This design was run with modified .lib files in place of the original ASAP7 PDK's. Gate delays, capacitances and power were changed (see the excerpt below), so these are not the results of the original ASAP7. The PDK's .lef, .gds and wire RC files are unchanged.

**config.mk**
```make
export PLATFORM = asap7
export DESIGN_NAME = spi_tx_fifo
export DESIGN_NICKNAME = d
export VERILOG_FILES = /design/src/rtl/spi_pkg.sv /design/src/rtl/spi_fifo_dpram.sv /design/src/rtl/spi_tx_fifo.sv
export SDC_FILE = /design/constraint.sdc
export NUM_CORES = 1
export LEC_CHECK = 0
export ABC_AREA = 1
export BUFFER_PORTS_ARGS = -buffer_cell BUFx2_ASAP7_75t_R
export CORE_UTILIZATION = 57
export CORNER = TC
export CTS_CLUSTER_DIAMETER = 30
export DETAILED_ROUTE_END_ITERATION = 10
export PLACE_DENSITY = 0.79
export SYNTH_ARGS = -nofsm -noshare
export SYNTH_HDL_FRONTEND = slang
export SYNTH_HIERARCHICAL = 1
export SYNTH_MINIMUM_KEEP_SIZE = 0
export SYNTH_SLANG_ARGS = --single-unit
export TC_NLDM_LIB_FILES = /design/modified/asap7sc7p5t_AO_RVT_TT_nldm_211120.lib /design/modified/asap7sc7p5t_INVBUF_RVT_TT_nldm_220122.lib /design/modified/asap7sc7p5t_OA_RVT_TT_nldm_211120.lib /design/modified/asap7sc7p5t_SIMPLE_RVT_TT_nldm_211120.lib /design/modified/asap7sc7p5t_SEQ_RVT_TT_nldm_220123.lib
```
**constraint.sdc**
```tcl
# times in ps, capacitances in fF
create_clock -name Clk -period 380 [get_ports Clk]
set_clock_uncertainty 20 [all_clocks]
set_input_delay 19 -clock Clk [delete_from_list [all_inputs] [get_ports Clk]]
set_output_delay 19 -clock Clk [all_outputs]
set_load 5 [all_outputs]
```
**src/rtl/spi_pkg.sv**
```systemverilog
// Purpose : shared SPI constants (word width, default FIFO address width, control bit).
// Latency : n/a (package only).
// Backpressure: n/a.
package spi_pkg;

   // SPI word: 8 data bits plus one frame/SS control bit on top
   localparam int SPI_WORD_W  = 9;
   localparam int SPI_FIFO_AW = 4;
   localparam int SPI_CTL_BIT = 8;

   typedef logic [SPI_WORD_W-1:0] spi_word_t;

   // Depth of a FIFO built on an address of the given width
   function automatic int spi_fifo_depth(input int aw);
      return 1 << aw;
   endfunction

   // Frame/SS control bit carried alongside each data byte
   function automatic logic spi_ctl(input spi_word_t w);
      return w[SPI_CTL_BIT];
   endfunction

endpackage : spi_pkg

```
**src/rtl/spi_fifo_dpram.sv**
```systemverilog
// Purpose : generic pWidth x 2**pAddr RAM, synchronous write, asynchronous read.
// Latency : write visible on rdata from the edge after we; read is combinational.
// Backpressure: none; caller owns address and enable sequencing.
//
// Ports:
//   Clk    - write clock
//   we     - write enable, stores wdata at waddr on rising edge
//   waddr  - write address
//   wdata  - write data
//   raddr  - read address
//   rdata  - mem[raddr], combinational
//
// No reset on the array so it maps onto distributed RAM; shared by the
// transmit and receive FIFOs.
module spi_fifo_dpram #(
   parameter int pWidth = 9,
   parameter int pAddr  = 4
) (
   input  logic              Clk,
   input  logic              we,
   input  logic [pAddr-1:0]  waddr,
   input  logic [pWidth-1:0] wdata,
   input  logic [pAddr-1:0]  raddr,
   output logic [pWidth-1:0] rdata
);

   localparam int cDepth = 1 << pAddr;

   logic [pWidth-1:0] mem [0:cDepth-1];

   always_ff @(posedge Clk) begin
      if (we) begin
         mem[waddr] <= wdata;
      end
   end

   assign rdata = mem[raddr];

endmodule : spi_fifo_dpram

```
**src/rtl/spi_tx_fifo.sv**
```systemverilog
// Purpose : first-word-fall-through transmit FIFO between host writes and SPIxIF.
// Latency : word written on edge k is on TD with DAV=1 after edge k; pop shows next word same cycle.
// Backpressure: FF blocks lone writes (dropped, OVF sticky); pop while empty ignored (UNF sticky).
//
// Ports:
//   Clk, Rst  - clock, asynchronous active-high reset
//   Clr       - synchronous flush; beats WE/FRE on the same edge
//   WE, DI    - host write strobe and data
//   FF, HF    - full / half-full (registered)
//   Cnt       - occupancy 0..2**pAddr (registered)
//   OVF, UNF  - sticky overflow / underflow flags
//   DAV, FRE  - data available / SPIxIF pop strobe
//   TD        - head word, valid while DAV
module spi_tx_fifo
   import spi_pkg::*;
#(
   parameter int pWidth = SPI_WORD_W,
   parameter int pAddr  = SPI_FIFO_AW
) (
   input  logic              Clk,
   input  logic              Rst,
   input  logic              Clr,
   input  logic              WE,
   input  logic [pWidth-1:0] DI,
   output logic              FF,
   output logic              HF,
   output logic [pAddr:0]    Cnt,
   output logic              OVF,
   output logic              UNF,
   output logic              DAV,
   input  logic              FRE,
   output logic [pWidth-1:0] TD
);

   // Full and half-full thresholds in Cnt width
   localparam logic [pAddr:0] cFull = {1'b1, {pAddr{1'b0}}};
   localparam logic [pAddr:0] cHalf = {2'b01, {(pAddr-1){1'b0}}};

   logic [pAddr-1:0] wptr;
   logic [pAddr-1:0] rptr;
   logic [pAddr:0]   cnt_q;
   logic [pAddr:0]   cnt_nxt;
   logic             dav_q;
   logic             ff_q;
   logic             hf_q;
   logic             ovf_q;
   logic             unf_q;
   logic             wr_ok;
   logic             rd_ok;
   logic             ram_we;

   // A pop on the same edge frees the slot, so a write into a full FIFO
   // is still accepted when FRE is high. When full, DAV is necessarily
   // high, so that pop is accepted as well.
   assign wr_ok  = WE & (~ff_q | FRE);
   assign rd_ok  = FRE & dav_q;

   // A flush discards any write presented with it
   assign ram_we = wr_ok & ~Clr;

   always_comb begin
      cnt_nxt = cnt_q;
      if (wr_ok & ~rd_ok) begin
         cnt_nxt = cnt_q + 1'b1;
      end else if (rd_ok & ~wr_ok) begin
         cnt_nxt = cnt_q - 1'b1;
      end
   end

   always_ff @(posedge Clk or posedge Rst) begin
      if (Rst) begin
         wptr  <= '0;
         rptr  <= '0;
         cnt_q <= '0;
         dav_q <= 1'b0;
         ff_q  <= 1'b0;
         hf_q  <= 1'b0;
         ovf_q <= 1'b0;
         unf_q <= 1'b0;
      end else if (Clr) begin
         wptr  <= '0;
         rptr  <= '0;
         cnt_q <= '0;
         dav_q <= 1'b0;
         ff_q  <= 1'b0;
         hf_q  <= 1'b0;
         ovf_q <= 1'b0;
         unf_q <= 1'b0;
      end else begin
         if (wr_ok) begin
            wptr <= wptr + 1'b1;
         end
         if (rd_ok) begin
            rptr <= rptr + 1'b1;
         end
         cnt_q <= cnt_nxt;
         // Status flags track the post-edge occupancy so they never lag Cnt
         dav_q <= (cnt_nxt != '0);
         ff_q  <= (cnt_nxt == cFull);
         hf_q  <= (cnt_nxt >= cHalf);
         ovf_q <= ovf_q | (WE & ff_q & ~FRE);
         unf_q <= unf_q | (FRE & ~dav_q);
      end
   end

   spi_fifo_dpram #(
      .pWidth (pWidth),
      .pAddr  (pAddr)
   ) u_ram (
      .Clk   (Clk),
      .we    (ram_we),
      .waddr (wptr),
      .wdata (DI),
      .raddr (rptr),
      .rdata (TD)
   );

   assign Cnt = cnt_q;
   assign DAV = dav_q;
   assign FF  = ff_q;
   assign HF  = hf_q;
   assign OVF = ovf_q;
   assign UNF = unf_q;

endmodule : spi_tx_fifo

```
**asap7_excerpts/config.mk**
```make
# Some lines of asap7/config.mk
# The design's config.mk overrides what is set with ?=.
export DONT_USE_CELLS          = *x1p*_ASAP7* *xp*_ASAP7*
export DONT_USE_CELLS          += SDF* ICG*
export MIN_ROUTING_LAYER       ?= M2
export MIN_CLK_ROUTING_LAYER   ?= M4
export MAX_ROUTING_LAYER       ?= M7
```
**asap7_excerpts/tech.lef**
```lef
# Some lines of asap7/lef/asap7_tech_1x_201209.lef
LAYER M1
  TYPE ROUTING ;
  DIRECTION VERTICAL ;
  PITCH 0.036 ;
  WIDTH 0.018 ;
END M1
LAYER M2
  TYPE ROUTING ;
  DIRECTION HORIZONTAL ;
  WIDTH 0.018 ;
  PITCH 0.045 0.036 ;
END M2
LAYER M3
  TYPE ROUTING ;
  DIRECTION VERTICAL ;
  PITCH 0.036 ;
  WIDTH 0.018 ;
END M3
LAYER M4
  TYPE ROUTING ;
  DIRECTION HORIZONTAL ;
  PITCH 0.048 ;
  WIDTH 0.024 ;
END M4
LAYER M5
  TYPE ROUTING ;
  DIRECTION VERTICAL ;
  PITCH 0.048 ;
  WIDTH 0.024 ;
END M5
LAYER M6
  TYPE ROUTING ;
  DIRECTION HORIZONTAL ;
  PITCH 0.064 ;
  WIDTH 0.032 ;
END M6
LAYER M7
  TYPE ROUTING ;
  DIRECTION VERTICAL ;
  PITCH 0.064 ;
  WIDTH 0.032 ;
  TYPE ROUTING ;
  DIRECTION VERTICAL ;
END M7
# Some lines of asap7/lef/asap7sc7p5t_28_R_1x_220121a.lef
SITE asap7sc7p5t
  CLASS CORE ;
  SIZE 0.054 BY 0.270 ;
END asap7sc7p5t
```
**asap7_excerpts/setRC.tcl**
```tcl
# Some lines of asap7/setRC.tcl
# kohm/um and fF/um, for estimates until the routed wires are extracted.
set_layer_rc -layer M2 -resistance 4.62311E-02 -capacitance 1.84542E-01
set_layer_rc -layer M3 -resistance 3.63251E-02 -capacitance 1.53955E-01
set_layer_rc -layer M4 -resistance 2.03083E-02 -capacitance 1.89434E-01
set_layer_rc -layer M5 -resistance 1.93005E-02 -capacitance 1.71593E-01
set_layer_rc -layer M6 -resistance 1.18619E-02 -capacitance 1.76146E-01
set_layer_rc -layer M7 -resistance 1.25311E-02 -capacitance 1.47030E-01
set_wire_rc -signal -resistance 3.23151E-02 -capacitance 1.73323E-01
set_wire_rc -clock -resistance 5.13971E-02 -capacitance 1.44549E-01
```
**asap7_excerpts/modified/cells.lib**
```liberty
/* modified .lib: these are not the original PDK's values */
/* An excerpt, not the whole library; the values are the modified ones that the flow read. It holds,
   for a selection of cell families, the type with the most instances after synthesis (run 1). It
   also covers part of the worst setup path after layout (run 1). Delay tables are given for some
   arcs of that path, cut to the rows and columns near its slews and loads. The other tables are
   samples, cut to their first index points. All files have the units and conditions of the first.
   Everything else is left out. */
/* /design/modified/asap7sc7p5t_AO_RVT_TT_nldm_211120.lib (modified) */
library (asap7sc7p5t_AO_RVT_TT_nldm_211120) {
  delay_model : table_lookup;
  capacitive_load_unit (1,ff);
  leakage_power_unit : "1pW";
  time_unit : "1ps";
  voltage_unit : "1V";
  nom_voltage : 0.7;
  lu_table_template (delay_template_7x7_x1) {
    variable_1 : input_net_transition;
    variable_2 : total_output_net_capacitance;
  }
  cell (AO21x1_ASAP7_75t_R) {
    area : 0.08748;
    leakage_power () {
      value : 44.8932;
    }
    pin (Y) {
      direction : output;
      function : "(A1 * A2) + (B)";
      timing () {
        related_pin : "A1";
        timing_sense : positive_unate;
        timing_type : combinational;
        cell_rise (delay_template_7x7_x1) {
          index_1 ("5, 10");
          index_2 ("0.72, 1.44, 2.88");
          values ( \
            "25.9159, 31.0025, 40.2454", \
            "27.6379, 32.7221, 41.9565" \
          );
        }
      }
    }
    pin (A1) {
      direction : input;
      capacitance : 0.650549;
    }
    pin (A2) {
      direction : input;
      capacitance : 0.666923;
    }
    pin (B) {
      direction : input;
      capacitance : 0.667762;
    }
  }
}
/* /design/modified/asap7sc7p5t_INVBUF_RVT_TT_nldm_220122.lib (modified) */
library (asap7sc7p5t_INVBUF_RVT_TT_nldm_211120) {
  lu_table_template (delay_template_7x7_x1) {
    variable_1 : input_net_transition;
    variable_2 : total_output_net_capacitance;
  }
  cell (BUFx12f_ASAP7_75t_R) {
    area : 0.26244;
    pin (Y) {
      direction : output;
      function : "A";
      timing () {
        related_pin : "A";
        timing_sense : positive_unate;
        timing_type : combinational;
        cell_rise (delay_template_7x7_x1) {
          index_1 ("10, 20, 40");
          index_2 ("11.52, 23.04");
          values ( \
            "19.547, 24.0485", \
            "22.7676, 27.2723", \
            "27.7024, 32.2982" \
          );
        }
      }
    }
    pin (A) {
      direction : input;
      capacitance : 2.74117;
    }
  }
  cell (BUFx2_ASAP7_75t_R) {
    area : 0.0729;
    leakage_power () {
      value : 96.8625;
    }
    pin (Y) {
      direction : output;
      function : "A";
    }
    pin (A) {
      direction : input;
      capacitance : 0.625106;
    }
  }
  cell (BUFx3_ASAP7_75t_R) {
    area : 0.08748;
    pin (Y) {
      direction : output;
      function : "A";
      timing () {
        related_pin : "A";
        timing_sense : positive_unate;
        timing_type : combinational;
        cell_fall (delay_template_7x7_x1) {
          index_1 ("20, 40");
          index_2 ("1.44, 2.88, 5.76, 11.52");
          values ( \
            "22.0225, 24.2364, 27.9728, 34.4761", \
            "28.2286, 30.5576, 34.4179, 41.1153" \
          );
        }
      }
    }
    pin (A) {
      direction : input;
      capacitance : 0.73662;
    }
  }
  cell (INVx1_ASAP7_75t_R) {
    area : 0.04374;
    leakage_power () {
      value : 28.1373;
    }
    pin (Y) {
      direction : output;
      function : "!A";
    }
    pin (A) {
      direction : input;
      capacitance : 0.557935;
    }
  }
  cell (INVx3_ASAP7_75t_R) {
    area : 0.0729;
    pin (Y) {
      direction : output;
      function : "!A";
      timing () {
        related_pin : "A";
        timing_sense : negative_unate;
        timing_type : combinational;
        cell_rise (delay_template_7x7_x1) {
          index_1 ("40, 80");
          index_2 ("5.76, 11.52, 23.04");
          values ( \
            "24.1326, 33.5932, 49.5366", \
            "32.7703, 45.9125, 65.1662" \
          );
        }
      }
    }
    pin (A) {
      direction : input;
      capacitance : 1.59017;
    }
  }
}
/* /design/modified/asap7sc7p5t_OA_RVT_TT_nldm_211120.lib (modified) */
library (asap7sc7p5t_OA_RVT_TT_nldm_211120) {
  lu_table_template (delay_template_7x7_x1) {
    variable_1 : input_net_transition;
    variable_2 : total_output_net_capacitance;
  }
  power_lut_template (power_template_7x7_x1) {
    variable_1 : input_transition_time;
    variable_2 : total_output_net_capacitance;
  }
  cell (OAI21x1_ASAP7_75t_R) {
    area : 0.11664;
    leakage_power () {
      value : 99.4604;
    }
    pin (Y) {
      direction : output;
      function : "(!A1 * !A2) + (!B)";
      timing () {
        related_pin : "A1";
        timing_sense : negative_unate;
        timing_type : combinational;
        cell_rise (delay_template_7x7_x1) {
          index_1 ("5, 10, 20");
          index_2 ("0.72, 1.44, 2.88");
          values ( \
            "14.8775, 18.9812, 27.1256", \
            "17.062, 21.2069, 29.4026", \
            "21.5931, 25.9531, 34.1774" \
          );
        }
      }
      internal_power () {
        related_pin : "B";
        when : "(!A1 * A2)";
        rise_power (power_template_7x7_x1) {
          index_1 ("5, 10, 20");
          index_2 ("0.72, 1.44, 2.88");
          values ( \
            "0.43522, 0.439895, 0.447406", \
            "0.422543, 0.431009, 0.434086", \
            "0.417034, 0.419508, 0.429268" \
          );
        }
      }
    }
    pin (A1) {
      direction : input;
      capacitance : 1.13465;
    }
    pin (A2) {
      direction : input;
      capacitance : 0.971547;
    }
    pin (B) {
      direction : input;
      capacitance : 1.2757;
    }
  }
}
/* /design/modified/asap7sc7p5t_SIMPLE_RVT_TT_nldm_211120.lib (modified) */
library (asap7sc7p5t_SIMPLE_RVT_TT_nldm_211120) {
  lu_table_template (delay_template_7x7_x1) {
    variable_1 : input_net_transition;
    variable_2 : total_output_net_capacitance;
  }
  power_lut_template (power_template_7x7_x1) {
    variable_1 : input_transition_time;
    variable_2 : total_output_net_capacitance;
  }
  cell (AND2x4_ASAP7_75t_R) {
    area : 0.1458;
    leakage_power () {
      value : 122.825;
    }
    pin (Y) {
      direction : output;
      function : "(A * B)";
      timing () {
        related_pin : "A";
        timing_sense : positive_unate;
        timing_type : combinational;
        cell_rise (delay_template_7x7_x1) {
          index_1 ("5, 10, 20");
          index_2 ("2.88, 5.76");
          values ( \
            "20.2049, 24.0135", \
            "21.4887, 25.305", \
            "23.892, 27.6931" \
          );
        }
      }
    }
    pin (A) {
      direction : input;
      capacitance : 1.16601;
    }
    pin (B) {
      direction : input;
      capacitance : 1.12452;
    }
  }
  cell (NAND2x1_ASAP7_75t_R) {
    area : 0.08748;
    leakage_power () {
      value : 44.7054;
    }
    pin (Y) {
      direction : output;
      function : "(!A) + (!B)";
      timing () {
        related_pin : "B";
        timing_sense : negative_unate;
        timing_type : combinational;
        cell_fall (delay_template_7x7_x1) {
          index_1 ("10, 20, 40, 80");
          index_2 ("0.72, 1.44, 2.88");
          values ( \
            "8.87667, 11.1992, 15.7118", \
            "11.1352, 14.2886, 19.3428", \
            "14.065, 18.4201, 25.2521", \
            "17.4194, 23.3128, 32.7222" \
          );
        }
      }
      internal_power () {
        related_pin : "B";
        rise_power (power_template_7x7_x1) {
          index_1 ("5, 10, 20");
          index_2 ("0.72, 1.44, 2.88");
          values ( \
            "0.209407, 0.217737, 0.224483", \
            "0.201168, 0.207695, 0.215244", \
            "0.193019, 0.197985, 0.205507" \
          );
        }
      }
    }
    pin (A) {
      direction : input;
      capacitance : 0.940674;
    }
    pin (B) {
      direction : input;
      capacitance : 0.940814;
    }
  }
  cell (NAND3x1_ASAP7_75t_R) {
    area : 0.16038;
    pin (Y) {
      direction : output;
      function : "(!A) + (!B) + (!C)";
      timing () {
        related_pin : "A";
        timing_sense : negative_unate;
        timing_type : combinational;
        cell_fall (delay_template_7x7_x1) {
          index_1 ("20, 40");
          index_2 ("1.44, 2.88, 5.76");
          values ( \
            "14.4835, 19.3986, 28.1579", \
            "18.3714, 24.8917, 35.1377" \
          );
        }
      }
      timing () {
        related_pin : "C";
        timing_sense : negative_unate;
        timing_type : combinational;
        cell_rise (delay_template_7x7_x1) {
          index_1 ("5, 10, 20, 40");
          index_2 ("1.44, 2.88");
          values ( \
            "18.9114, 25.3236", \
            "20.7987, 27.2485", \
            "24.6767, 31.2065", \
            "32.8179, 39.407" \
          );
        }
      }
    }
    pin (A) {
      direction : input;
      capacitance : 1.2289;
    }
    pin (B) {
      direction : input;
      capacitance : 1.19731;
    }
    pin (C) {
      direction : input;
      capacitance : 1.1476;
    }
  }
  cell (NOR2x2_ASAP7_75t_R) {
    area : 0.1458;
    leakage_power () {
      value : 68.9329;
    }
    pin (Y) {
      direction : output;
      function : "(!A * !B)";
      timing () {
        related_pin : "A";
        timing_sense : negative_unate;
        timing_type : combinational;
        cell_rise (delay_template_7x7_x1) {
          index_1 ("5, 10, 20");
          index_2 ("1.44, 2.88, 5.76");
          values ( \
            "14.3256, 18.7193, 27.3636", \
            "16.6165, 21.0386, 29.7262", \
            "20.2301, 25.1694, 33.9226" \
          );
        }
      }
    }
    pin (A) {
      direction : input;
      capacitance : 2.00802;
    }
    pin (B) {
      direction : input;
      capacitance : 2.13286;
    }
  }
  cell (OR3x1_ASAP7_75t_R) {
    area : 0.08748;
    leakage_power () {
      value : 39.5146;
    }
    pin (Y) {
      direction : output;
      function : "(A) + (B) + (C)";
      timing () {
        related_pin : "A";
        timing_sense : positive_unate;
        timing_type : combinational;
        cell_rise (delay_template_7x7_x1) {
          index_1 ("5, 10");
          index_2 ("0.72, 1.44, 2.88");
          values ( \
            "18.7596, 23.0746, 31.2748", \
            "21.1224, 25.4292, 33.6423" \
          );
        }
      }
    }
    pin (A) {
      direction : input;
      capacitance : 0.656575;
    }
    pin (B) {
      direction : input;
      capacitance : 0.613899;
    }
    pin (C) {
      direction : input;
      capacitance : 0.614216;
    }
  }
  cell (TIEHIx1_ASAP7_75t_R) {
    area : 0.04374;
    leakage_power () {
      value : 0.517331;
    }
    pin (H) {
      direction : output;
      function : "1";
    }
  }
  cell (XOR2x2_ASAP7_75t_R) {
    area : 0.16038;
    leakage_power () {
      value : 102.897;
    }
    pin (Y) {
      direction : output;
      function : "(A * !B) + (!A * B)";
      timing () {
        related_pin : "A";
        timing_sense : positive_unate;
        timing_type : combinational;
        when : "!B";
        cell_rise (delay_template_7x7_x1) {
          index_1 ("5, 10");
          index_2 ("1.44, 2.88");
          values ( \
            "23.2933, 27.2437", \
            "24.5131, 28.4608" \
          );
        }
      }
    }
    pin (A) {
      direction : input;
      capacitance : 1.16946;
    }
    pin (B) {
      direction : input;
      capacitance : 1.23448;
    }
  }
}
/* /design/modified/asap7sc7p5t_SEQ_RVT_TT_nldm_220123.lib (modified) */
library (asap7sc7p5t_SEQ_RVT_TT_nldm_220123) {
  lu_table_template (delay_template_7x7) {
    variable_1 : input_net_transition;
    variable_2 : total_output_net_capacitance;
  }
  power_lut_template (passive_power_template_7x1) {
    variable_1 : input_transition_time;
  }
  cell (DFFASRHQNx1_ASAP7_75t_R) {
    area : 0.37908;
    pin (QN) {
      direction : output;
      function : "IQN";
      timing () {
        related_pin : "CLK";
        timing_sense : non_unate;
        timing_type : rising_edge;
        cell_fall (delay_template_7x7) {
          index_1 ("10, 20, 40");
          index_2 ("0.72, 1.44, 2.88");
          values ( \
            "79.4209, 87.9911, 101.35", \
            "84.3562, 92.9288, 106.29", \
            "92.6735, 101.256, 114.622" \
          );
        }
      }
    }
    pin (CLK) {
      direction : input;
      capacitance : 0.629543;
    }
    pin (D) {
      direction : input;
      capacitance : 0.763883;
    }
    pin (RESETN) {
      direction : input;
      capacitance : 1.00611;
    }
    pin (SETN) {
      direction : input;
      capacitance : 1.46805;
    }
    ff (IQN,IQNN) {
      clear : "!SETN";
      clocked_on : "CLK";
      next_state : "!D";
      preset : "!RESETN";
    }
  }
  cell (DFFHQNx1_ASAP7_75t_R) {
    area : 0.2916;
    leakage_power () {
      value : 130.95;
    }
    pin (QN) {
      direction : output;
      function : "IQN";
    }
    pin (CLK) {
      direction : input;
      capacitance : 0.645641;
      internal_power () {
        when : "(!D * !QN)";
        fall_power (passive_power_template_7x1) {
          index_1 ("5, 10");
          values ( \
            "0.728773, 0.724414" \
          );
        }
      }
    }
    pin (D) {
      direction : input;
      capacitance : 0.759998;
    }
    ff (IQN,IQNN) {
      clocked_on : "CLK";
      next_state : "!D";
    }
  }
}
```
The following results are with the modified .lib, not the original.
======== The excerpt's cells in the synthesized netlist (run 1) ========
instances and area
  cell type         count  area of all instances (um^2)
  NAND2x1           371    32.455
  OAI21x1           147    17.146
  DFFHQNx1          144    41.990
  NAND3x1           141    22.614
  INVx1             99     4.330
  BUFx2             44     3.208
  DFFASRHQNx1       18     6.823
  BUFx3             10     0.875
  AND2x4            9      1.312
  NOR2x2            9      1.312
  OR3x1             7      0.612
  AO21x1            6      0.525
  BUFx12f           4      1.050
  XOR2x2            3      0.481
  INVx3             2      0.146
  TIEHIx1           1      0.044
  other types (14)  51     5.730
  total             1066   140.653

======== Cell delays on the worst setup path of the routed design (run 1) ========
Extracted parasitics: loads include the wires, and delays are computed at the effective capacitance, not at the whole load.
launch
  kind .................................... flip-flop to output port
  launch clock arrival .................... 91.3 ps
arcs
  cell type    pins       transitions   input wire delay (ps)  slew at the input (ps)  load capacitance (fF)  arc delay (ps)  output arrival (ps)
  DFFASRHQNx1  CLK to QN  rise to fall  0.0                    20.6                    2.37                   101.8           193.1
  INVx3        A to Y     fall to rise  0.1                    51.4                    7.09                   28.8            222.0
  BUFx12f      A to Y     rise to rise  0.2                    35.0                    20.74                  28.7            250.9
  BUFx12f      A to Y     rise to rise  1.7                    24.4                    15.19                  24.1            276.7
  NAND2x1      B to Y     rise to fall  0.3                    18.7                    1.60                   14.4            291.4
  NAND3x1      C to Y     fall to rise  0.2                    19.5                    1.47                   24.6            316.1
  NAND3x1      A to Y     rise to fall  0.1                    31.6                    2.20                   19.7            336.0
  NAND3x1      C to Y     fall to rise  0.4                    30.2                    1.81                   30.4            366.8
  NAND2x1      B to Y     rise to fall  0.3                    33.9                    1.55                   17.6            384.7
  BUFx3        A to Y     fall to fall  0.3                    20.7                    5.10                   27.1            412.1
end of the path
  arrival time ............................ 412.5 ps
  required time ........................... 341.0 ps
  setup slack ............................. -71.5 ps

The following results are with the modified .lib, not the original.
==> flow_summary.yaml, run 1 <==
detailed_routing:
  drc: 0
  drtAntennaViolNets: 0
  via_count: 9327
  routed_wl_um: 2980
  firstDrtPassIters: 6
  drtIter0Drc: 223
  wl_per_cell_um: 2.25
  vias_per_cell: 7.03
status:
  violations: "setup timing"
  status: "finished, violations left"
grt:
  m2_usage_pct: 25.2
  grt_usage_pct: 10.4
  grt_pass1_vias: 8173
  grt_pass1_wl_um: 4180
  grt_overflow: 0
  grt_max_degree: 30
  grt_use_m4_pct: 2.02
  grt_most_used_layer: "M2"
  use_m3_pct: 21.3
yosys:
  synthTopCellsByArea: "DFFHQNx1, NAND2x1, NAND3x1"
  synth-main-ff-cell: "DFFHQNx1"
  syn_area_per_cell_um2: 0.132
  syn_inst: 1066
  yosysUniqueCellTypes: 30
  synth_top_area_cell: "DFFHQNx1"
  async_flop_share_pct: 11.1
  synth_warnings: 33
  mappedNetlistArea_um2: 141
  ys_seq_elements: 162
  synth_top_area_share_pct: 29.9
  ys_top_cells_by_count: "NAND2x1, OAI21x1, DFFHQNx1, NAND3x1, INVx1"
  yosysSeqAreaShare_pct: 34.7
  yosysMostFrequentCell: "NAND2x1"
power_and_ir_drop:
  seqPwrFrac_pct: 43.2
  power.leakage_nw: 86.0
  p_per_area_nw_per_um2: 10900
  internal_power_mw: 1.19
  power_frac_comb_pct: 27.4
  irDropWorstVdd_mv: 10.4
  swShare_pct: 32.4
  clockPowerShare_pct: 29.4
  switchingPower_mw: 0.572
  finalPower_mw: 1.76
cells_and_area:
  multiInputGateArea_um2: 83.6
  finish.utilization_pct: 67.3
  final_cells: 1326
  syn2layout_area_growth_pct: 15.2
  n_antenna_cell: 0
  drive_above_1_share_pct: 21.9
  ff_latch_area_um2: 48.8
  nets: 1213
  fillers: 1145
clock_network:
  cts_inserted_buffers: 17
  clk_path_buf_depth: 2
  clk_pin_slew_ps: 21
  cts-root-buf: "BUFx4"
  clock-sinks: 162
  cts_max_level: 4
  cts_tree: "built"
  clk_latency_ps: 92
worst_setup_path:
  critical_path_class: "flip-flop to primary output"
  required_ps: 341
  path_max_fanout: 12
  cp_common_cell: "NAND3x1"
  worstSetupEndpoint: "TD[6]"
  crit_chain: "INVx3 -> BUFx12f -> BUFx12f -> NAND2x1 -> NAND3x1 -> NAND3x1 -> NAND3x1 -> NAND2x1 -> BUFx3"
  arrival_ps: 413
  timing.rr.end: "u_ram/mem[9][6]$_DFFE_PP_"
  crit_path_max_incr_delay_ps: 102
  start_kind: "flip-flop"
  crit_slowest_cell: "DFFASRHQNx1"
  worstRegToRegCells: 11
  regToRegSetupSlack_ps: -4
  worstSetupEndpointType: "primary output"
  crit_path_start: "rptr[0]$_DFFE_PP0P_"
  r2r-start: "FF$_DFF_PP0_"
sta:
  grt_setup_unrepaired: "true"
  fmax_ghz: 2.21
  slew_violations: 0
  period_share_pct: 119
  worst_slew_pin_slew_ps: 143
  hold_viol: 0
  slew_headroom_pct: 55.3
  setup_ws_ps: -71.5
  finalSetupViolations: 34
  fin_crit_ps: 452
die:
  die_h_um: 17.7
  num_rows: 57
  dieWidth_um: 17.7
  dieArea_um2: 314
  start_util_pct: 58.4
  pin_count: 33
  fp.coreArea_um2: 241
placed_design:
  dp.cells: 1209
  portBuffers: 32
  post-dp-hpwl_um: 1740
  gp_congestion: 0.569
flow_run:
  drv_cap: 0
worst_hold_path:
  hp-class: "primary input to flip-flop"
[cells in the final DEF (no fill, tap or decap), types with 3 or more instances in the layout]
cell type and n:
NAND2x1 361, OAI21x1 147, DFFHQNx1 144, NAND3x1 140
INVx1 92, BUFx2 69, BUFx3 51, NAND2x2 19
DFFASRHQNx1 18, TIEHIx1 18, BUFx6f 17, BUFx10 16
AND2x4 13, INVx2 12, NOR2x2 11, BUFx12f 8
AND2x6 8, OR3x1 7, INVx3 6, AND3x1 6
AO21x1 6, INVx5 5, INVx4 4, AND2x2 4
AND3x2 3, XOR2x2 3, INVx6 3
[logic make-up (layout without fill, tap and decap cells)]
logic type                count (synthesis)  after routing  synth area share (%)
buffers and inverters                   179            291                  8.31
and+or+nand+nor                         563            580                  43.6
AOI/OAI and AO/OA                       157            157                  12.9
DFF                                     162            162                  34.7
xor gates and xnor gates                  4              4                 0.466
other                                     1             18                0.0311
[worst min-delay path by stage]
stage | from | endpoint | slack (ps) | depth (start not counted)
after CTS | Clr | OVF$_DFF_PP0_ | 4 | 7
final | Clr | OVF$_DFF_PP0_ | 8 | 7
after detailed placement | Clr | OVF$_DFF_PP0_ | 27 | 2
after global placement | Clr | OVF$_DFF_PP0_ | 27 | 2
after floorplan | Clr | OVF$_DFF_PP0_ | -7 | 1
after global routing | Clr | OVF$_DFF_PP0_ | 5 | 7
[routing by layer]
| metal | vias to the layer above | wire length [um] |
|---|---|---|
| M7 | - | 0 |
| M6 | 0 | 0 |
| M5 | 0 | 49 |
| M4 | 38 | 266 |
| M3 | 489 | 1510 |
| M2 | 5188 | 1150 |
| M1 | 3612 | - |
[registers in the layout, indices dropped and copies added, names as in the netlist]
| register | count |
|---|---|
| u_ram/mem | 144 |
| Cnt | 5 |
| rptr | 4 |
| wptr | 4 |
| DAV | 1 |
| FF | 1 |
| HF | 1 |
| OVF | 1 |
| UNF | 1 |
[per-stage QoR]
step / area [um2] / setup TNS [ps] / hold WS [ps] / setup slack (ps)
after CTS: 157 / -583 / 3.68 / -67.3
after global routing: 162 / -1354 / 5.20 / -83.4
after global placement: 146 / 0 / 26.6 / 5.39
final: 162 / -653 / 7.82 / -71.5
after floorplan: 142 / -926 / -7.27 / -15.4
after detailed placement: 146 / 0 / 26.7 / 1.12
[worst max-delay path: cells and delay by family (launching register included)]
| kind | cells | cell delay, ps |
|---|---|---|
| flip-flops | 1 | 102 |
| buffers and inverters | 4 | 109 |
| AND/OR/NAND/NOR | 5 | 107 |
[power groups by stage]
stage / clock [mW] / combinational [mW] / sequential, mW
finish: 0.519 / 0.483 / 0.762
global route: 0.535 / 0.501 / 0.765
CTS: 0.520 / 0.463 / 0.764
detailed placement: 0 / 0.416 / 0.787
global placement: 0 / 0.413 / 0.786
floorplan: 0 / 0.360 / 0.783
[layout make-up]
class | instances | area share (%)
clock buffers | 18 | 2.15
clock inverters | 14 | 1.26
multi-input cells | 741 | 51.6
flip-flops and latches | 162 | 30.1
repair buffers | 147 | 8.95
well taps | 114 | 2.05
tie cells | 18 | 0.486
inverters | 112 | 3.39
[repair_timing]
| action | in CTS | in global routing |
|---|---|---|
| hold endpoints to repair | 179 | 0 |
| pin swaps | 27 | 27 |
| resized for setup | 35 | 37 |
| setup buffers | 4 | 13 |
| endpoints found under the setup margin | 9 | 135 |
| cloned | 3 | 20 |
| hold buffers | 45 | 0 |
Note: power is estimated with default switching activity, not from simulation.
==> inputs of run 2 (changes only) <==
==> constraint.sdc (replaced) <==
# times in ps, capacitances in fF
create_clock -name Clk -period 380 [get_ports Clk]
set_clock_uncertainty 20 [all_clocks]
set_input_delay 57 -clock Clk [delete_from_list [all_inputs] [get_ports Clk]]
set_output_delay 57 -clock Clk [all_outputs]
set_load 5 [all_outputs]
The following results are with the modified .lib, not the original.
==> flow_summary.yaml, run 2 (same netlist as run 1, synthesis figures left out) <==
status:
  status: "finished, violations left"
  violations: "setup timing"
die:
  die_h_um: 17.7
  fp.coreArea_um2: 241
  start_util_pct: 58.4
  dieWidth_um: 17.7
  pin_count: 33
  num_rows: 57
  dieArea_um2: 314
clock_network:
  clk_pin_slew_ps: 22
  clk_path_buf_depth: 2
  clk_latency_ps: 94
  clock-sinks: 162
  cts-root-buf: "BUFx4"
  cts_inserted_buffers: 17
  cts_max_level: 4
  cts_tree: "built"
cells_and_area:
  nets: 1184
  n_antenna_cell: 0
  most-common-layout-cells: "NAND2x1, OAI21x1, DFFHQNx1"
  largest_reg_flops: 144
  drive_above_1_share_pct: 22.3
  syn2layout_area_growth_pct: 16.1
  registers.top_by_ff_count: "u_ram/mem"
  stdcell_area_um2: 163
  mostFrequentLayoutCell: "NAND2x1"
placed_design:
  placed_cell_area_um2: 146
  post-dp-hpwl_um: 1810
  portBuffers: 32
  gp_congestion: 0.579
detailed_routing:
  drc: 0
  firstDrtPassIters: 4
  vias_per_cell: 7.18
  drtIter0Drc: 152
  drtAntennaViolNets: 0
  via_count: 9303
  wl_per_cell_um: 2.34
  routed_wl_um: 3030
worst_setup_path:
  crit_buf_inv: 4
  timing.rr.end: "u_ram/mem[10][4]$_DFFE_PP_"
  worstRegToRegCells: 11
  required_ps: 303
  crit_slowest_cell: "DFFASRHQNx1"
  crit_path_max_incr_delay_ps: 104
  path_max_fanout: 30
  crit_family: "simple AND/OR/NAND/NOR gates"
  r2r-start: "FF$_DFF_PP0_"
  worstSetupEndpointType: "primary output"
  regToRegSetupSlack_ps: -11
  cp_common_cell: "NAND3x1"
  critical_path_class: "flip-flop to primary output"
  crit_chain: "INVx3 -> BUFx6f -> BUFx12f -> NAND2x1 -> NAND3x1 -> NAND3x1 -> NAND3x1 -> NAND2x2 -> BUFx3"
  start_kind: "flip-flop"
  arrival_ps: 431
sta:
  period_share_pct: 134
  finalSetupViolations: 52
  fmax_ghz: 1.97
  setup_ws_ps: -128
  slew_headroom_pct: 35.9
  worst_slew_pin_slew_ps: 205
  slew_violations: 0
  hold_viol: 0
  fin_crit_ps: 508
  hold_ws_ps: 3.34
  grt_setup_unrepaired: "true"
grt:
  grt_max_degree: 36
  grt_pass1_wl_um: 4220
  grt_overflow: 0
  grt_usage_pct: 10.5
  grt_pass1_vias: 8253
power_and_ir_drop:
  p_per_area_nw_per_um2: 11100
  irDropWorstVdd_mv: 7.67
  internal_power_mw: 1.22
  power_frac_comb_pct: 27.9
  clockPowerShare_pct: 29.8
  switchingPower_mw: 0.584
  power.leakage_nw: 88.5
  swShare_pct: 32.3
  seqPwrFrac_pct: 42.3
worst_hold_path:
  hp-class: "primary input to asynchronous set/reset pin"
flow_run:
  drv_cap: 0
[run 2: changes by cell type in the layout (fill, tap and decap cells not counted), sizes merged]
cell     before  now
AND3         11   10
BUF         165  138
INV         123  119
CKINVDC       3    5
[run 2: worst max-delay path by stage]
stage,from,endpoint,slack [ps],cells after the start
finish,rptr[0]$_DFFE_PP0P_,TD[8],-128,9
global route,rptr[0]$_DFFE_PP0P_,TD[8],-132,9
CTS,rptr[0]$_DFFE_PP0P_,TD[2],-106,8
detailed placement,rptr[0]$_DFFE_PP0P_,TD[6],-5,8
global placement,rptr[0]$_DFFE_PP0P_,TD[6],-4,8
floorplan,FF$_DFF_PP0_,u_ram/mem[2][4]$_DFFE_PP_,-15,10
[run 2: through the flow]
stage	power [mW]	worst slack [ps]	setup TNS [ps]	utilization (%)	std cells
final	1.80	-128	-1228	67.7	1296
after global placement	1.21	-4.23	-7.07	60.8	1210
after detailed placement	1.22	-5.18	-125	60.8	1210
after floorplan	1.16	-15.4	-926	-	1083
after global routing	1.84	-132	-2084	67.7	1296
after CTS	1.74	-106	-937	64.5	1268
[run 2: worst register-to-register path, stage delays in order, from the launching register on]
cell	delay [ps]
DFFASRHQNx1	96
OAI21x1	34
INVx4	17
NAND2x2	12
INVx3	9
INVx2	8
OR3x1	47
BUFx6f	31
NOR2x2	26
BUFx6f	31
NAND2x2	17
NAND2x1	19
[run 2: final cells by class]
type / count / area [um2]
Clock buffer: 20 / 3.78
Clock inverter: 11 / 2.26
Fill cell: 1124 / 77.8
Inverter: 112 / 5.51
Multi-Input combinational cell: 740 / 85.2
Sequential cell: 162 / 48.8
Tap cell: 114 / 3.32
Tie cell: 18 / 0.787
Timing Repair Buffer: 118 / 13.5
Timing Repair inverter: 1 / 0.146
[run 2: power groups by stage]
stage | sequential (mW) | combinational, mW | clock (mW)
floorplan | 0.783 | 0.374 | 0
detailed placement | 0.786 | 0.431 | 0
CTS | 0.764 | 0.439 | 0.538
global placement | 0.786 | 0.428 | 0
global route | 0.766 | 0.520 | 0.553
finish | 0.763 | 0.503 | 0.539
[run 2: what timing repair did]
| item | CTS | global route |
|---|---|---|
| gates resized for setup | 16 | 91 |
| setup endpoints to repair | 78 | 147 |
| endpoints found under the hold margin | 64 | 0 |
| setup buffers | 10 | 11 |
| hold buffers | 14 | 0 |
| pin swaps | 2 | 80 |
| cloned | 3 | 18 |
[run 2: metal layers]
| layer | GRT usage [%] | part of all wire, % | routed length (um) | vias up |
|---|---|---|---|---|
| M1 | - | - | - | 3552 |
| M2 | 24.9 | 37 | 1120 | 5191 |
| M3 | 22.0 | 52 | 1580 | 512 |
| M4 | 2.01 | 9.4 | 285 | 48 |
| M5 | 1.70 | 1.5 | 46 | 0 |
| M6 | 0 | 0 | 0 | 0 |
| M7 | 0 | 0 | 0 | - |
==> inputs of run 3 (changes only) <==
--- a/config.mk
+++ b/config.mk
@@ -5,13 +5,12 @@
 export SDC_FILE = /design/constraint.sdc
 export NUM_CORES = 1
 export LEC_CHECK = 0
-export ABC_AREA = 1
 export BUFFER_PORTS_ARGS = -buffer_cell BUFx2_ASAP7_75t_R
-export CORE_UTILIZATION = 57
+export CORE_UTILIZATION = 56
 export CORNER = TC
 export CTS_CLUSTER_DIAMETER = 30
 export DETAILED_ROUTE_END_ITERATION = 10
-export PLACE_DENSITY = 0.79
+export PLACE_DENSITY = 0.78
 export SYNTH_ARGS = -nofsm -noshare
 export SYNTH_HDL_FRONTEND = slang
 export SYNTH_HIERARCHICAL = 1
The following results are with the modified .lib, not the original.
==> flow_summary.yaml, run 3 <==
placed_design:
  portBuffers: 32
  dp.cells: 1024
  post-dp-hpwl_um: 1390
  gp_congestion: 0.557
worst_setup_path:
  crit_buf_inv: 4
  timing.rr.end: "u_ram/mem[10][5]$_DFFE_PP_"
  crit_cells: 8
  crit_slowest_cell: "DFFASRHQNx1"
  crit_family: "compound AO/OA/AOI/OAI gates"
  regToRegSetupSlack_ps: -26
  crit_path_max_incr_delay_ps: 86
  worstSetupEndpointType: "primary output"
  path_max_fanout: 9
  crit_chain: "BUFx3 -> INVx6 -> BUFx4f -> NAND2x1 -> OA211x2 -> OA33x2 -> AND2x4 -> BUFx4f"
  r2r-start: "FF$_DFF_PP0_"
  critical_path_class: "flip-flop to primary output"
  worstRegToRegCells: 8
  required_ps: 303
  cp_common_cell: "BUFx4f"
  start_kind: "flip-flop"
  arrival_ps: 438
worst_hold_path:
  hp-class: "primary input to flip-flop"
  min_path_cells: 2
  min_from: "DI[1]"
  min_to: "u_ram/mem[9][1]$_DFFE_PP_"
die:
  die_h_um: 16.5
  fp.coreArea_um2: 206
  num_rows: 53
  start_util_pct: 57.0
  dieArea_um2: 272
  pin_count: 33
  dieWidth_um: 16.5
yosys:
  syn_area_per_cell_um2: 0.134
  yosysSeqAreaShare_pct: 41.5
  synthTopCellsByArea: "DFFHQNx1, NAND2x1, OA21x2"
  yosysUniqueCellTypes: 39
  syn_inst: 879
  synth_top_area_share_pct: 35.7
  yosysMostFrequentCell: "NAND2x1"
  async_flop_share_pct: 11.1
  synth-main-ff-cell: "DFFHQNx1"
  ys_top_cells_by_count: "NAND2x1, DFFHQNx1, OA21x2, INVx1, OA211x2"
  ys_seq_elements: 162
  synth_top_area_cell: "DFFHQNx1"
  mappedNetlistArea_um2: 118
  synth_warnings: 33
grt:
  grt_usage_pct: 10.9
  grt_pass1_wl_um: 3690
  grt_pass1_vias: 7179
  grt_max_degree: 20
  grt_overflow: 0
sta:
  hold_viol: 0
  period_share_pct: 135
  slew_headroom_pct: 32.2
  grt_setup_unrepaired: "true"
  fin_crit_ps: 515
  setup_ws_ps: -135
  hold_ws_ps: 2.08
  worst_slew_pin_slew_ps: 217
  finalSetupViolations: 135
  fmax_ghz: 1.94
  slew_violations: 0
power_and_ir_drop:
  p_per_area_nw_per_um2: 12000
  power.leakage_nw: 87.8
  irDropWorstVdd_mv: 4.94
clock_network:
  clock-sinks: 162
  cts-root-buf: "BUFx4"
  cts_tree: "built"
  cts_inserted_buffers: 17
  cts_max_level: 4
  clk_latency_ps: 92
  clk_path_buf_depth: 2
  clk_pin_slew_ps: 19
detailed_routing:
  firstDrtPassIters: 4
  wl_per_cell_um: 2.18
  via_count: 8042
  drc: 0
  vias_per_cell: 7.33
  wl_m3_um: 1150
  wl_m4_um: 271
  drtIter0Drc: 218
  routed_wl_um: 2390
  wl_m2_um: 950
  drtAntennaViolNets: 0
cells_and_area:
  largest_reg_flops: 144
  mostFrequentLayoutCell: "NAND2x1"
  drive_above_1_share_pct: 47.7
  syn2layout_area_growth_pct: 17.6
  most-common-layout-cells: "NAND2x1, DFFHQNx1, OA21x2"
  nets: 992
  n_antenna_cell: 0
  final_cells: 1097
  registers.top_by_ff_count: "u_ram/mem"
status:
  violations: "setup timing"
  status: "finished, violations left"
flow_run:
  drv_cap: 0
==> run 3: metal layers <==
metal  global-route usage, %  share of wire (%)  up-vias
M7                         0                  0        -
M6                         0                  0        0
M5                      1.48                1.0        0
M4                      2.84                 11       24
M3                      21.1                 48      505
M2                      27.5                 40     4414
M1                         -                  -     3099
==> run 3: worst register-to-register path, delay by kind of cell (launching register included) <==
| family | cells | stage delay (ps) |
|---|---|---|
| AND/OR/NAND/NOR | 3 | 126 |
| flip-flops | 1 | 94 |
| buffers and inverters | 3 | 78 |
| AO/OA/AOI/OAI | 2 | 66 |
==> run 3: worst max path at each step <==
stage                              from                          to  slack [ps]
floorplan                  FF$_DFF_PP0_  u_ram/mem[10][7]$_DFFE_PP_         -39
global placement    rptr[1]$_DFFE_PP0P_                       TD[5]         -47
detailed placement  rptr[1]$_DFFE_PP0P_                       TD[5]         -50
CTS                 rptr[1]$_DFFE_PP0P_                       TD[1]        -132
global route        rptr[1]$_DFFE_PP0P_                       TD[2]        -146
finish              rptr[1]$_DFFE_PP0P_                       TD[3]        -135
==> run 3: cell families after synthesis <==
family / count (synthesis) / synth area share, %
compound gates: 254 / 23.5
flops: 162 / 41.5
simple gates: 282 / 22.3
xor+xnor: 10 / 1.36
buf+inv: 170 / 11.2
other cells: 1 / 0.0372
==> run 3: report_power, final <==
group | internal [mW] | switching [mW] | leakage (nW) | total (mW)
Combinational | 0.230 | 0.135 | 63.5 | 0.365
Sequential | 0.721 | 0.0428 | 19.3 | 0.764
Clock | 0.269 | 0.268 | 4.99 | 0.537
Total | 1.22 | 0.446 | 87.8 | 1.67
==> run 3: stage by stage <==
step	utilization (%)	TNS, ps	area [um2]	power (mW)	worst slack [ps]
2_1_floorplan	-	-3169	121	1.07	-38.9
3_3_place_gp	60.2	-999	124	1.12	-47.1
3_5_place_dp	60.2	-972	124	1.12	-49.5
4_1_cts	66.5	-2804	137	1.66	-132
5_1_grt	67.0	-4707	138	1.70	-146
6_report	67.0	-2699	138	1.67	-135
==> run 3: area by class of cell <==
cell class | count | area (um2)
fillers | 959 | 68.1
repair inverters | 1 | 0.117
inverters | 99 | 4.61
clock inverters | 14 | 3.08
multi-input cells | 546 | 58.2
repair buffers | 133 | 16.1
clock buffers | 18 | 3.51
tie cells | 18 | 0.787
flip-flops and latches | 162 | 48.8
well taps | 106 | 3.09
==> run 3: timing repair <==
action | 4_1_cts | 5_1_grt
gates resized for setup | 75 | 12
pin swaps | 32 | 17
hold buffers | 5 | 4
hold endpoints to repair | 20 | 8
gates cloned | 20 | 2
setup buffers | 8 | 2
setup endpoints to repair | 131 | 160
